### src/rtl/fifo_sync_controller.sv
// Synchronous FIFO controller driving an external memory with a combinational read port.
// Tracks write/read pointers and fill level, and raises a sticky overflow flag on refused pushes.
module fifo_sync_controller #(
    parameter int unsigned DATA_WIDTH        = 8,
    parameter int unsigned DEPTH             = 8,
    parameter int unsigned ALMOST_FULL_LEVEL = DEPTH - 2,
    localparam int unsigned ADDR_WIDTH       = $clog2(DATA_WIDTH * (DEPTH - 1)),
    localparam int unsigned LEVEL_WIDTH      = $clog2(DEPTH + 1)
) (
    input  logic                   clk,
    input  logic                   reset,
    input  logic                   flush,
    input  logic                   in_valid,
    output logic                   in_ready,
    input  logic [DATA_WIDTH-1:0]  in_data,
    output logic                   out_valid,
    input  logic                   out_ready,
    output logic [DATA_WIDTH-1:0]  out_data,
    output logic                   mem_write_enable,
    output logic [ADDR_WIDTH-1:0]  mem_write_address,
    output logic [DATA_WIDTH-1:0]  mem_write_data,
    output logic [ADDR_WIDTH-1:0]  mem_read_address,
    input  logic [DATA_WIDTH-1:0]  mem_read_data,
    output logic [LEVEL_WIDTH-1:0] level,
    output logic                   full,
    output logic                   empty,
    output logic                   almost_full,
    output logic                   overflow
);

    localparam int unsigned PTR_WIDTH = $clog2(DEPTH);

    logic [PTR_WIDTH-1:0] wr_ptr;
    logic [PTR_WIDTH-1:0] rd_ptr;
    logic                 push;
    logic                 pop;

    // Status flags derive only from the registered level, so in_ready never sees this cycle's pop.
    assign empty       = (level == LEVEL_WIDTH'(0));
    assign full        = (level == LEVEL_WIDTH'(DEPTH));
    assign almost_full = (level >= LEVEL_WIDTH'(ALMOST_FULL_LEVEL));

    assign in_ready  = !full && !flush;
    assign out_valid = !empty && !flush;
    assign push      = in_valid && in_ready;
    assign pop       = out_valid && out_ready;

    // Memory addresses are bit offsets of the word slot.
    assign mem_write_enable  = push;
    assign mem_write_data    = in_data;
    assign mem_write_address = ADDR_WIDTH'(32'(wr_ptr) * DATA_WIDTH);
    assign mem_read_address  = ADDR_WIDTH'(32'(rd_ptr) * DATA_WIDTH);
    assign out_data          = mem_read_data;

    // Pointer, level and overflow state; reset outranks flush, flush outranks push/pop.
    always_ff @(posedge clk) begin
        if (reset) begin
            wr_ptr   <= '0;
            rd_ptr   <= '0;
            level    <= '0;
            overflow <= 1'b0;
        end else if (flush) begin
            wr_ptr   <= '0;
            rd_ptr   <= '0;
            level    <= '0;
            overflow <= 1'b0;
        end else begin
            if (push) begin
                wr_ptr <= wr_ptr + PTR_WIDTH'(1);
            end
            if (pop) begin
                rd_ptr <= rd_ptr + PTR_WIDTH'(1);
            end
            unique case ({push, pop})
                2'b10:   level <= level + LEVEL_WIDTH'(1);
                2'b01:   level <= level - LEVEL_WIDTH'(1);
                default: level <= level;
            endcase
            if (in_valid && full) begin
                overflow <= 1'b1;
            end
        end
    end

endmodule
### config.mk
export PLATFORM = asap7
export DESIGN_NAME = fifo_sync_controller
export DESIGN_NICKNAME = d
export VERILOG_FILES = /design/src/rtl/fifo_sync_controller.sv
export SDC_FILE = /design/constraint.sdc
export NUM_CORES = 1
export LEC_CHECK = 0
export BUFFER_PORTS_ARGS = -buffer_cell BUFx2_ASAP7_75t_R
export CAP_MARGIN = 15
export CORE_MARGIN = 1.2
export CORE_UTILIZATION = 35
export CORNER = BC
export DETAILED_ROUTE_END_ITERATION = 16
export GPL_TIMING_DRIVEN = 1
export PLACE_DENSITY_LB_ADDON = 0.05
export SYNTH_ARGS = -nofsm -noshare
export SYNTH_HDL_FRONTEND = slang
export SYNTH_SLANG_ARGS = --single-unit
### constraint.sdc
# times in ps, capacitances in fF
create_clock -name clk -period 310 [get_ports clk]
set_input_delay 15.5 -clock clk [delete_from_list [all_inputs] [get_ports clk]]
set_output_delay 15.5 -clock clk [all_outputs]
set_load 0.5 [all_outputs]
======== Word level (Yosys, flattened, before mapping) ========
Cells that the tools add are included.
storage, ports and cells
  bits in latches ......................... 0
  input port bits ......................... 21
  memories kept ........................... 0
  bits in read-only memories .............. 0
  flip-flop bits (word level) ............. 11
  bits in writable memories ............... 0
  logic and storage cells ................. 24
operators by class
  equality and inequality tests ........... 3
  reductions and logical operators ........ 11
  mux-type cells .......................... 1
  shift operators ......................... 0
  $lt $le $gt $ge ......................... 1
  multiply operators ...................... 0
  bitwise gates (word level) .............. 0
  div/mod/pow operators ................... 0
  $add $sub $neg .......................... 4
operators by type and width
  operator                                                               count
  4-bit case mux with 2 select lines                                     1
  3-bit by 1-bit adder with 3-bit output, second input constant          2
  1-bit logical AND                                                      5
  4-bit by 1-bit adder with 4-bit output, second input constant          1
  4-bit == test, second input constant                                   1
  4-bit by 3-bit >= comparator with 1-bit output, second input constant  1
  4-bit logical NOT                                                      1
  4-bit by 1-bit subtractor with 4-bit output, second input constant     1
  1-bit logical NOT                                                      3
  2-bit by 1-bit == test with 1-bit output, second input constant        1
  2-bit == test, second input constant                                   1
  2-bit nonzero test                                                     1
  2-bit OR reduction                                                     1

======== Depth between registers and ports, before layout ========
Gate-level depths: netlist (run 1).
  depth after elaboration ................. 6
  depth in mapped cells ................... 11
  mapped depth without buffers ............ 9

======== Worst setup path after synthesis (run 1) ========
No wires, ideal clock.
  kind .................................... reg-to-reg
  start point ............................. register level[1]
  end point ............................... register level[2]
  buffers on the path ..................... 1
  slack ................................... 73.3 ps
  setup time .............................. 14.9 ps
  arrival ................................. 221.8 ps
  stages on the path, launching flop included .. 11
  cells stage by stage .................... DFFHQNx1 -> NAND3x2 -> OA211x2 -> BUFx6f -> NOR2x1 -> FAx1 -> INVx1 -> OR3x1 -> OA33x2 -> XNOR2x1 -> AND2x4
between the ends
  word-level cells in the longest chain between the ends .. 6
  elaborated cells on any way between the ends .. 14
  those cells by class .................... add/sub (2); eq/ne (3); mux (1); reduce/logical (8)
ends and longest elaborated chain
  element                                                                           line  text
  from (decl)                                                                       24    output logic [LEVEL_WIDTH-1:0] level,
  from (signal assigned)                                                            75    2'b10: level <= level + LEVEL_WIDTH'(1);
  from (signal assigned)                                                            76    2'b01: level <= level - LEVEL_WIDTH'(1);
  from (signal assigned)                                                            77    default: level <= level;
  4-bit == test *                                                                   40    assign full = (level == LEVEL_WIDTH'(DEPTH));
  1-bit logical NOT *                                                               43    assign in_ready = !full && !flush;
  1-bit logical AND *                                                               43
  1-bit logical AND *                                                               45    assign push = in_valid && in_ready;
  via mem_write_enable                                                              19    output logic mem_write_enable,
  2-bit by 1-bit == test with 1-bit output / 2-bit == test (equally long branches)  74    unique case ({push, pop})
  4-bit case mux with 2 select lines / 2-bit nonzero test (equally long branches)   -
Mark *: on every way through the listed nets, which the timed path passes. The rest lies on a longest branch.
A chain may end at the register's enable or synchronous reset.

======== Worst setup path in the final report (run 1) ========
  start point ............................. register level[1]
  end point ............................... register level[2]
between the ends
  word-level cells in the longest chain between the ends .. 6
  elaborated cells on any way between the ends .. 14
  those cells by class .................... add/sub (2); eq/ne (3); mux (1); reduce/logical (8)
ends and longest elaborated chain
  element                                                                           line
  4-bit == test / 4-bit logical NOT (equally long branches)                         40, 39
  1-bit logical NOT, on equally long branches                                       43, 44
  1-bit logical AND, on equally long branches                                       43, 44
  1-bit logical AND, on equally long branches                                       45, 46
  2-bit by 1-bit == test with 1-bit output / 2-bit == test (equally long branches)  74
  4-bit case mux with 2 select lines / 2-bit nonzero test (equally long branches)   -
Parallel ways exist; a longest one is shown, timed or not.

==> summary.md, run 1 <==
| Metric | Value |
|---|---|
| Final setup violation count | 0 |
| Most common cell after layout, fill and taps aside | BUFx2_ASAP7_75t_R |
| Worst min-delay path endpoint | overflow |
| Num Clock Sinks | 11 |
| Gates resized, CTS repair | 0 |
| Yosys Warn Count | 1 |
| Vias per inst | 5.10 |
| Uppermost routed layer | M5 |
| Clock slew at the register clock pins of the worst setup and hold paths | 16 ps |
| Hold buffer count at cts | 0 |
| Leakage Power | 0.00788 uW |
| Clock tree from TritonCTS | done |
| Global-route wire length before repair | 356 um |
| Antenna Diode Count | 0 |
| Post-route clock skew | 1.43 ps |
| Maximum count of clock buffers along a single path | 2 |
| Total vias in the final route | 724 |
| Net count of the finished layout | 125 |
| Sequential element share of the synthesized area | 0.282 |
| Highest Clock Rate | 4.13 GHz |
| Worst flop-to-flop path startpoint | level[1] |
| Crit. End Element | register |
| Critical path type | reg -> reg |
| Syn Area/Cell | 0.116 sq um |
| Number of distinct library cell variants in the gate-level netlist after synthesis | 26 |
| Average wire length per cell after detail routing | 1.51 um |
| Placement row count | 20 |
| Number of max-cap violations | 0 |
| Transition at the pin with the smallest max-transition slack | 60.7 ps |
| Total global routing track utilization | 0.0435 |
| Detail Route M3 WL | 82 um |
| # H-tree levels | 1 |
| Gate count of the mapped netlist | 98 |
| Height of the die | 8.10 um |
| Data arrival, critical path | 266 ps |
| R2R setup slack | 68 ps |
| Setup Fix Bufs, Post-CTS | 0 |
| Summed negative setup slack over all endpoints | 0 ps |
| Overflow left after global routing | 0 |
| Number of synthesized register bits | 11 |
| Cell depth of the worst flop-to-flop path | 9 |
| 1st-iter DRT viols | 29 |
| Clock Tree Root | BUFx2_ASAP7_75t_R |
| I/O pin total | 60 |
| Number of instances on the worst hold path | 3 |
| Minimum clock period | 242 ps |
| Synthesis-to-finish area growth | 9.60% |
| DRC Markers | 0 |
| Number of global-route vias before repair | 738 |
| Initial Utilization | 0.375 |
| Die outline width | 8.10 um |
| Largest cells by area after synthesis | DFFHQNx1_ASAP7_75t_R (28%), BUFx2_ASAP7_75t_R (15%), XNOR2x1_ASAP7_75t_R (7.7%) |
| Cell area power density | 8770 nW/um^2 |
| Crit path max fanout | 7 |
| Final hold vios | 0 |
| Ratio of cells with drive above 1 in the final layout | 0.461 |
| Routed Antenna Nets | 0 |
| Kind of path behind the tightest hold check | in -> reg |
| Total clock buffers created by CTS | 3 |
| CP required | 334 ps |
| Total Wirelength | 215 um |
| Min-Delay Startpoint | in_valid |
| Startpoint types | register |
| Die Area | 65.7 sq um |
| Router iterations before antenna repair | 2 |
| Run status | completed |
| Power consumption | 109 uW |
| Detail Route M4 WL | 34 um |
| Largest vdd supply drop | 3.11 mV |
| Setup repair after global routing missed its margin | no |
| Crit Reg-Reg Endpoint | level[2] |
| Area of the mapped netlist | 11.4 sq um |
| Synth top area share | 0.282 |
| Core region area | 30.3 sq um |
| Hpwl dp | 181 um |
| Commonest cells after routing, fill and taps aside | BUFx2_ASAP7_75t_R (25), INVx1_ASAP7_75t_R (14), DFFHQNx1_ASAP7_75t_R (11) |
| IO Port Bufs | 21 |
| Final RePlAce weighted congestion | 0.454 |
| Clock Latency Late Sink | 29 ps |
| Final Slew Violations | 0 |
| Pin count of the biggest net entering global routing | 12 |
| Period utilisation layout | 0.781 |
| Slew margin rel. | 0.810 |
| M2 wire length | 69 um |
| Cell type with the largest total area after synthesis | DFFHQNx1_ASAP7_75t_R |
[how the worst max path moves through the flow]
stage | from | to | slack (ps) | depth (start not counted)
2_1_floorplan | level[1] | level[2] | 73 | 10
3_3_place_gp | level[1] | level[2] | 68 | 9
3_5_place_dp | level[1] | level[2] | 65 | 9
4_1_cts | level[1] | level[2] | 69 | 9
5_1_grt | level[1] | level[2] | 61 | 9
6_report | level[1] | level[2] | 68 | 9
[Yosys cell counts]
| library cell | instances |
|---|---|
| AND4x2_ASAP7_75t_R | 1 |
| AO21x1_ASAP7_75t_R | 4 |
| BUFx6f_ASAP7_75t_R | 3 |
| AND2x2_ASAP7_75t_R | 5 |
| OR3x2_ASAP7_75t_R | 2 |
| TIELOx1_ASAP7_75t_R | 1 |
| NAND3x2_ASAP7_75t_R | 1 |
| OR4x1_ASAP7_75t_R | 1 |
| FAx1_ASAP7_75t_R | 1 |
| AND2x4_ASAP7_75t_R | 2 |
| XNOR2x1_ASAP7_75t_R | 5 |
| NOR2x2_ASAP7_75t_R | 1 |
| NAND2x1_ASAP7_75t_R | 2 |
| INVx1_ASAP7_75t_R | 14 |
| BUFx2_ASAP7_75t_R | 23 |
| DFFHQNx1_ASAP7_75t_R | 11 |
| OA211x2_ASAP7_75t_R | 4 |
| NOR2x1_ASAP7_75t_R | 4 |
| OA21x2_ASAP7_75t_R | 1 |
| NOR3x1_ASAP7_75t_R | 1 |
| XNOR2x2_ASAP7_75t_R | 2 |
| AND3x1_ASAP7_75t_R | 2 |
| INVx2_ASAP7_75t_R | 2 |
| OA33x2_ASAP7_75t_R | 1 |
| OR3x1_ASAP7_75t_R | 3 |
| OR5x1_ASAP7_75t_R | 1 |
[registers in the layout (all words and copies together), names as in the netlist]
signal / cells
wr_ptr: 3
overflow: 1
rd_ptr: 3
level: 4
[layer usage]
| layer | global-route usage | vias up |
|---|---|---|
| M3 | 0.0656 | 62 |
| M2 | 0.0808 | 343 |
| M6 | 0 | 0 |
| M5 | 0.0403 | 0 |
| M7 | 0 | - |
| M1 | - | 273 |
| M4 | 0.0338 | 46 |
[kinds of logic (layout without fill, tap and decap cells)]
kind of cell / after synthesis / count (layout) / share of synthesized area
fa+ha+maj: 1 / 1 / 0.0179
other cells: 1 / 6 / 0.00384
simple gates: 26 / 26 / 0.248
xor+xnor: 7 / 7 / 0.105
flops: 11 / 11 / 0.282
compound gates: 10 / 10 / 0.0935
buf+inv: 42 / 41 / 0.250
[worst max-delay path, cell delays in order (launching register included)]
cell and delay [ps]:
DFFHQNx1_ASAP7_75t_R 54, NAND3x2_ASAP7_75t_R 25, OA211x2_ASAP7_75t_R 34, NOR2x1_ASAP7_75t_R 16
FAx1_ASAP7_75t_R 22, INVx1_ASAP7_75t_R 9, OR3x1_ASAP7_75t_R 21, OA33x2_ASAP7_75t_R 27
XNOR2x1_ASAP7_75t_R 11, AND2x4_ASAP7_75t_R 15
[power breakdown]
group | leakage (uW) | switching, uW | internal [uW] | total [uW]
registers | 0.00181 | 1.36 | 54.6 | 56.0
logic | 0.00589 | 9.45 | 8.48 | 17.9
clock network | 0.000174 | 18.4 | 17.1 | 35.6
[through the flow]
step,hold slack (ps),std cells,util,cell area (sq um),worst slack (ps)
after floorplan,30.8,103,-,11.6,73.3
after global placement,31.0,138,0.402,12.2,68.3
after detailed placement,31.0,138,0.402,12.2,65.2
after CTS,12.0,142,0.412,12.5,69.5
after global routing,11.8,142,0.412,12.5,60.5
final,12.6,142,0.412,12.5,68.0
[layout make-up]
cell class              instances  area (sq um)
multi-input cells              44          5.29
inverters                      16         0.729
tie cells                       6         0.262
well taps                      40          1.17
repair buffers                 21          1.53
fillers                       161          17.8
clock buffers                   4         0.292
flip-flops and latches         11          3.21
Note: power is estimated with default switching activity, not from simulation.
==> inputs of run 2 (changes only) <==
==> constraint.sdc (replaced) <==
# times in ps, capacitances in fF
create_clock -name clk -period 200 [get_ports clk]
set_input_delay 10 -clock clk [delete_from_list [all_inputs] [get_ports clk]]
set_output_delay 10 -clock clk [all_outputs]
set_load 0.5 [all_outputs]
==> run 2 against run 1 <==
The run now ends with negative setup slack unresolved. Register-to-register slack lost 78 ps. Setup slack lost 78 ps. Clock skew is 0.70 ps lower. Worst hold slack worse by 7.1 ps. Sequential power grew 54%. Combinational power increased by 91%. Maximum frequency up 15%. Critical path depth is the same. Critical endpoint unchanged. Largest cell class unchanged.
==> summary.md, run 2 (same netlist as run 1, synthesis figures left out) <==
| Metric | Value |
|---|---|
| Run status | finished, violations left |
| Violated checks | negative setup slack |
| Power consumption | 204 uW (+86%) |
| Period utilisation layout | 1.05 (+0.268) |
| Ratio of cells with drive above 1 in the final layout | 0.554 (+0.0928) |
| Synthesis-to-finish area growth | 19.7% |
| Die outline width | 8.10 um (unchanged) |
| Num Clock Sinks | 11 (unchanged) |
| Number of max-cap violations | 0 (unchanged) |
| Hold buffer count at cts | 0 (unchanged) |
| Clock Tree Root | BUFx2_ASAP7_75t_R |
| Number of global-route vias before repair | 709 (-3.9%) |
| Crit Reg-Reg Endpoint | level[2] |
| Largest vdd supply drop | 6.79 mV (+120%) |
| Detail Route M3 WL | 79 um (-3.7%) |
| Average wire length per cell after detail routing | 1.38 um (-9.2%) |
| Maximum count of clock buffers along a single path | 2 (unchanged) |
| Core region area | 30.3 sq um (unchanged) |
| Worst hold slack after final layout | 5.52 ps (-7.11 ps) |
| Clock slew at the register clock pins of the worst setup and hold paths | 17 ps (about the same) |
| Kind of path behind the tightest hold check | in -> reg |
| Transition at the pin with the smallest max-transition slack | 60.7 ps (+0.0413 ps) |
| DRC Markers | 0 (unchanged) |
| Net count of the finished layout | 135 (+8.0%) |
| Final hold vios | 0 (unchanged) |
| Start point of the critical path | level[0] |
| Worst setup timing slack at the placement stage | -16.3 ps (-81.5 ps) |
| Total clock buffers created by CTS | 3 (unchanged) |
| Overflow left after global routing | 0 (unchanged) |
| R2R setup slack | -10 ps (-78 ps) |
| Setup repair after global routing missed its margin | yes |
| Chain of cells forming the critical path | AND4x2 > OR3x2 > NOR2x2 > FAx1 > INVx1 > OR3x1 > OA33x2 > XNOR2x1 > AND2x4 |
| Worst Setup Slack, final | -9.72 ps (-77.7 ps) |
| Worst flop-to-flop path startpoint | level[0] |
| # H-tree levels | 1 (unchanged) |
| Die Area | 65.7 sq um (unchanged) |
| Clock tree from TritonCTS | done |
| Critical path type | reg -> reg |
| Cell with the largest stage delay on the worst path | DFFHQNx2_ASAP7_75t_R |
| Total global routing track utilization | 0.0401 (-0.00331) |
| Largest stage delay, worst path | 49 ps (-5 ps) |
| Antenna Diode Count | 0 (unchanged) |
| Most common cell after layout, fill and taps aside | BUFx2_ASAP7_75t_R |
| I/O pin total | 60 (unchanged) |
| Highest Clock Rate | 4.77 GHz (+15%) |
| Router iterations before antenna repair | 3 (+1) |
| M3 routing resource usage after global routing | 0.0614 (-0.00422) |
| Number of instances on the worst hold path | 3 (unchanged) |
| CP required | 228 ps (-106 ps) |
| Clock Latency Late Sink | 29 ps (about the same) |
| Initial Utilization | 0.375 (unchanged) |
| M2 wire length | 85 um (+23%) |
| Total Wirelength | 209 um (-2.8%) |
| Summed negative setup slack over all endpoints | -9.72 ps (-9.72 ps) |
| Setup Fix Bufs, Post-CTS | 0 (unchanged) |
| Cell area power density | 14,900 nW/um^2 (+70%) |
| Commonest cells after routing, fill and taps aside | BUFx2_ASAP7_75t_R (24), INVx1_ASAP7_75t_R (14), BUFx3_ASAP7_75t_R (10) |
| Vias per inst | 4.86 (-4.6%) |
| Global-route wire length before repair | 331 um (-7.0%) |
| Detail Route M4 WL | 22 um (-35%) |
| Crit path max fanout | 3 (-4) |
| Total vias in the final route | 739 (+2.1%) |
| Startpoint types | register |
| Flip-flop count of the largest register, all copies and words added | 4 (unchanged) |
| Largest register by flop count | level |
| Routed Antenna Nets | 0 (unchanged) |
| Hpwl dp | 181 um (-0.22%) |
| Height of the die | 8.10 um (unchanged) |
| Data arrival, critical path | 237 ps (-29 ps) |
| Leakage Power | 0.00942 uW (+20%) |
| M4 GRT Util | 0.0234 (-0.0105) |
| 1st-iter DRT viols | 13 (-55%) |
| Most congested layer reported by global routing | M2 |
| Post-route clock skew | 0.728 ps (-0.700 ps) |
| Minimum clock period | 210 ps (-32.3 ps) |
| Crit. End Element | register |
| Placement row count | 20 (unchanged) |
| Critical Path Sink | level[2] |
| Pin count of the biggest net entering global routing | 12 (unchanged) |
| Cell depth of the worst flop-to-flop path | 9 (unchanged) |
| Final RePlAce weighted congestion | 0.447 (-1.7%) |
| Final setup violation count | 1 (+1) |
| M2 usage in global routing | 0.0852 (+0.00444) |
| IO Port Bufs | 21 (unchanged) |
| Slew margin rel. | 0.810 (about the same) |
| Largest regs | level: 4 flops, rd_ptr: 3 flops, wr_ptr: 3 flops |
| Final Slew Violations | 0 (unchanged) |
run 2: changes by cell type in the layout (fill, tap and decap cells not counted):
| cell | change |
|---|---|
| BUFx3_ASAP7_75t_R | +10 |
| BUFx12_ASAP7_75t_R | +1 |
| BUFx2_ASAP7_75t_R | -1 |
| NOR2x2_ASAP7_75t_R | +1 |
| NOR2x1_ASAP7_75t_R | -1 |
| DFFHQNx1_ASAP7_75t_R | -4 |
| DFFHQNx2_ASAP7_75t_R | +4 |
run 2: layout make-up:
type	count	area [sq um]
Multi-Input combinational cell	44	5.35
Tie cell	6	0.262
Sequential cell	11	3.27
Tap cell	40	1.17
Clock buffer	4	0.452
Timing Repair Buffer	31	2.41
Inverter	16	0.729
Fill cell	187	16.7
run 2: what timing repair did:
item                       CTS  global route
pin swaps                    2             0
hold endpoints to repair     0             0
setup endpoints to repair    1             1
resized for setup            0             1
gates cloned                 0             0
run 2: per-layer routing:
layer	vias up	share of wire
M5	2	0.10
M4	38	0.11
M3	52	0.38
M6	0	0
M7	-	0
M1	294	-
M2	353	0.41
run 2: report_power, final:
| group | leakage (uW) | internal, uW | total (uW) | switching (uW) |
|---|---|---|---|---|
| combinational | 0.00707 | 17.8 | 34.1 | 16.3 |
| clock | 0.000359 | 53.6 | 82.9 | 29.2 |
| sequential | 0.00199 | 84.8 | 86.5 | 1.69 |
run 2: worst min-delay path by stage:
stage	start	end	slack, ps
floorplan	in_valid	overflow	25
global placement	in_data[1]	mem_write_data[1]	20
detailed placement	in_data[1]	mem_write_data[1]	20
CTS	in_valid	overflow	5
global route	in_valid	overflow	5
finish	in_valid	overflow	6
run 2: stage by stage:
step	instance area (sq um)	instances	utilization
after floorplan	11.7	103	-
after detailed placement	13.2	148	0.434
after global routing	13.6	152	0.450
after global placement	13.2	148	0.434
after CTS	13.6	152	0.449
final	13.6	152	0.450
run 2: critical path, delay by kind of cell (launching register included):
family          cells  cell delay [ps]
simple gates        5               88
flops               1               49
compound gates      1               27
fa+ha+maj           1               18
xor+xnor            1               16
buf+inv             1                8
==> inputs of run 3 (changes only) <==
--- a/config.mk
+++ b/config.mk
@@ -12,7 +12,7 @@
 export CORNER = BC
 export DETAILED_ROUTE_END_ITERATION = 16
 export GPL_TIMING_DRIVEN = 1
-export PLACE_DENSITY_LB_ADDON = 0.05
+export PLACE_DENSITY = 0.71
 export SYNTH_ARGS = -nofsm -noshare
 export SYNTH_HDL_FRONTEND = slang
 export SYNTH_SLANG_ARGS = --single-unit
==> constraint.sdc (replaced) <==
# times in ps, capacitances in fF
create_clock -name clk -period 200 [get_ports clk]
set_input_delay 10 -clock clk [delete_from_list [all_inputs] [get_ports clk]]
set_output_delay 10 -clock clk [all_outputs]
set_load 2 [all_outputs]
==> run 3 against run 2 <==
Sequential power about the same. Largest cell class unchanged. Cell area shrank 1.2%. Sequential share of layout area rose by 0.29 points. Final cell count unchanged. The flow still finishes with violations (negative setup slack). Die area stayed put. Clock power is 34% lower. Critical endpoint unchanged. Total power fell by 12%. Maximum frequency shrank 1.6%.
==> summary.md, run 3 (same netlist as run 1, synthesis figures left out) <==
| Metric | Value |
|---|---|
| Run status | finished, violations left |
| Violated checks | negative setup slack |
| DP Cell Count | 148 (unchanged) |
| Data arrival, critical path | 242 ps (+5 ps) |
| Flip-flop count of the largest register, all copies and words added | 4 (unchanged) |
| Maximum count of clock buffers along a single path | 2 (unchanged) |
| Minimum clock period | 213 ps (+3.38 ps) |
| Placement row count | 20 (unchanged) |
| Vias per inst | 4.88 (+0.41%) |
| Highest Clock Rate | 4.69 GHz (-1.6%) |
| Antenna Diode Count | 0 (unchanged) |
| Fin area | 13.5 sq um (-1.2%) |
| Leakage Power | 0.00924 uW (-2.0%) |
| Cell with the largest stage delay on the worst path | DFFHQNx2_ASAP7_75t_R |
| Period utilisation layout | 1.07 (+0.0169) |
| Summed negative setup slack over all endpoints | -13.1 ps (-3.38 ps) |
| Clock tree from TritonCTS | done |
| Final setup violation count | 1 (unchanged) |
| Clock Latency Late Sink | 30 ps (about the same) |
| Chain of cells forming the critical path | AND4x2 > OR3x2 > NOR2x2 > FAx1 > INVx1 > OR3x1 > OA33x2 > XNOR2x1 > AND2x4 |
| Kind of path behind the tightest hold check | in -> reg |
| Clock slew at the register clock pins of the worst setup and hold paths | 16 ps (about the same) |
| M3 routing resource usage after global routing | 0.0726 (+0.0112) |
| Clock Tree Root | BUFx2_ASAP7_75t_R |
| Filler cell count | 178 (-4.8%) |
| Die outline width | 8.10 um (unchanged) |
| # H-tree levels | 1 (unchanged) |
| Ratio of cells with drive above 1 in the final layout | 0.554 (unchanged) |
| Synthesis-to-finish area growth | 18.3% |
| Largest register by flop count | level |
| Global-route wire length before repair | 362 um (+9.4%) |
| Crit. End Element | register |
| Worst Setup Slack, final | -13.1 ps (-3.38 ps) |
| Cell area power density | 13,300 nW/um^2 (-11%) |
| I/O pin total | 60 (unchanged) |
| Num Clock Sinks | 11 (unchanged) |
| Initial Utilization | 0.375 (unchanged) |
| Number of global-route vias before repair | 735 (+3.7%) |
| Sequential cell area | 3.27 sq um (unchanged) |
| Multi-input combinational cell area | 5.35 sq um (unchanged) |
| Overflow left after global routing | 0 (unchanged) |
| Net count of the finished layout | 135 (unchanged) |
| 1st-iter DRT viols | 14 (+1) |
| Largest regs | level: 4 flops, rd_ptr: 3 flops, wr_ptr: 3 flops |
| Core region area | 30.3 sq um (unchanged) |
| Commonest cells after routing, fill and taps aside | BUFx2_ASAP7_75t_R (25), INVx1_ASAP7_75t_R (14), BUFx3_ASAP7_75t_R (10) |
| M2 usage in global routing | 0.0840 (-0.00124) |
| Setup repair after global routing missed its margin | yes |
| CP required | 229 ps (+2 ps) |
| Instance area at placement | 13.2 sq um (unchanged) |
| Post-route clock skew | 1.97 ps (+1.24 ps) |
| Final non-filler cell total | 152 (unchanged) |
| DRC Markers | 0 (unchanged) |
| Average wire length per cell after detail routing | 1.44 um (+4.8%) |
| Largest vdd supply drop | 6.58 mV (-3.1%) |
| Power consumption | 179 uW (-12%) |
| Final RePlAce weighted congestion | 0.471 (+5.5%) |
| Total Wirelength | 219 um (+4.8%) |
| Most congested layer reported by global routing | M2 |
| Total vias in the final route | 742 (+0.41%) |
| Hpwl dp | 191 um (+5.8%) |
| Height of the die | 8.10 um (unchanged) |
| Largest stage delay, worst path | 50 ps (about the same) |
| Critical path type | reg -> reg |
| IO Port Bufs | 21 (unchanged) |
| Crit path max fanout | 3 (unchanged) |
| M4 GRT Util | 0.0314 (+0.00800) |
| Total global routing track utilization | 0.0449 (+0.00480) |
| Final hold vios | 0 (unchanged) |
| Startpoint types | register |
| Router iterations before antenna repair | 2 (-1) |
| Total clock buffers created by CTS | 3 (unchanged) |
| Final Slew Violations | 0 (unchanged) |
| Pin count of the biggest net entering global routing | 12 (unchanged) |
| Worst hold slack after final layout | 5.61 ps (+0.0898 ps) |
| Slew margin rel. | 0.821 (+0.0103) |
| Routed Antenna Nets | 0 (unchanged) |
| Die Area | 65.7 sq um (unchanged) |
| Transition at the pin with the smallest max-transition slack | 57.4 ps (-3.30 ps) |
| Number of max-cap violations | 0 (unchanged) |
| Most common cell after layout, fill and taps aside | BUFx2_ASAP7_75t_R |
[run 3: critical path, delay by kind of cell (launching register included)]
kind	cells	cell delay (ps)
AO/OA/AOI/OAI	1	27
XOR/XNOR	1	17
adder cells (fa/ha/maj)	1	19
buffers and inverters	1	8
flip-flops	1	50
AND/OR/NAND/NOR	5	89
[run 3: final timing paths]
check / startpoint / end / slack [ps] / depth (start not counted)
worst max-delay path: level[0] / level[2] / -13 / 9
worst min-delay path: in_valid / overflow / 6 / 3
worst max register to register: level[0] / level[2] / -13 / 9
worst min register to register: rd_ptr[2] / rd_ptr[2] / 51 / 3
[run 3: where the power goes]
group	internal (uW)	leakage, uW	switching (uW)	total, uW
clock network	26.5	0.000174	28.6	55.1
logic	17.8	0.00707	19.4	37.2
registers	84.9	0.00199	1.70	86.6
total	129	0.00924	49.7	179
[run 3: what timing repair did]
| action | 4_1_cts | 5_1_grt |
|---|---|---|
| hold endpoints to repair | 0 | 0 |
| setup endpoints to repair | 1 | 1 |
| hold buffers | 0 | 0 |
| pin swaps | 0 | 5 |
| resized for setup | 0 | 1 |
| setup buffers | 0 | 0 |
[run 3: per-stage QoR]
stage	util	worst slack (ps)
final	0.444	-13.1
after global placement	0.434	-12.5
after CTS	0.444	-12.8
after detailed placement	0.434	-15.9
after floorplan	-	-31.2
after global routing	0.444	-19.9
[run 3: per-layer routing]
| metal | up-vias | routed length, um |
|---|---|---|
| M7 | - | 0 |
| M6 | 0 | 0 |
| M5 | 4 | 23 |
| M4 | 45 | 32 |
| M3 | 42 | 84 |
| M2 | 356 | 78 |
| M1 | 295 | - |
[run 3: cell type report]
cell class / count / share of cell area
tap: 40 / 0.0866
tie: 6 / 0.0195
sequential: 11 / 0.242
inverter: 16 / 0.0541
clock buffer: 4 / 0.0216
multi-input combinational: 44 / 0.397
timing repair buffer: 31 / 0.179
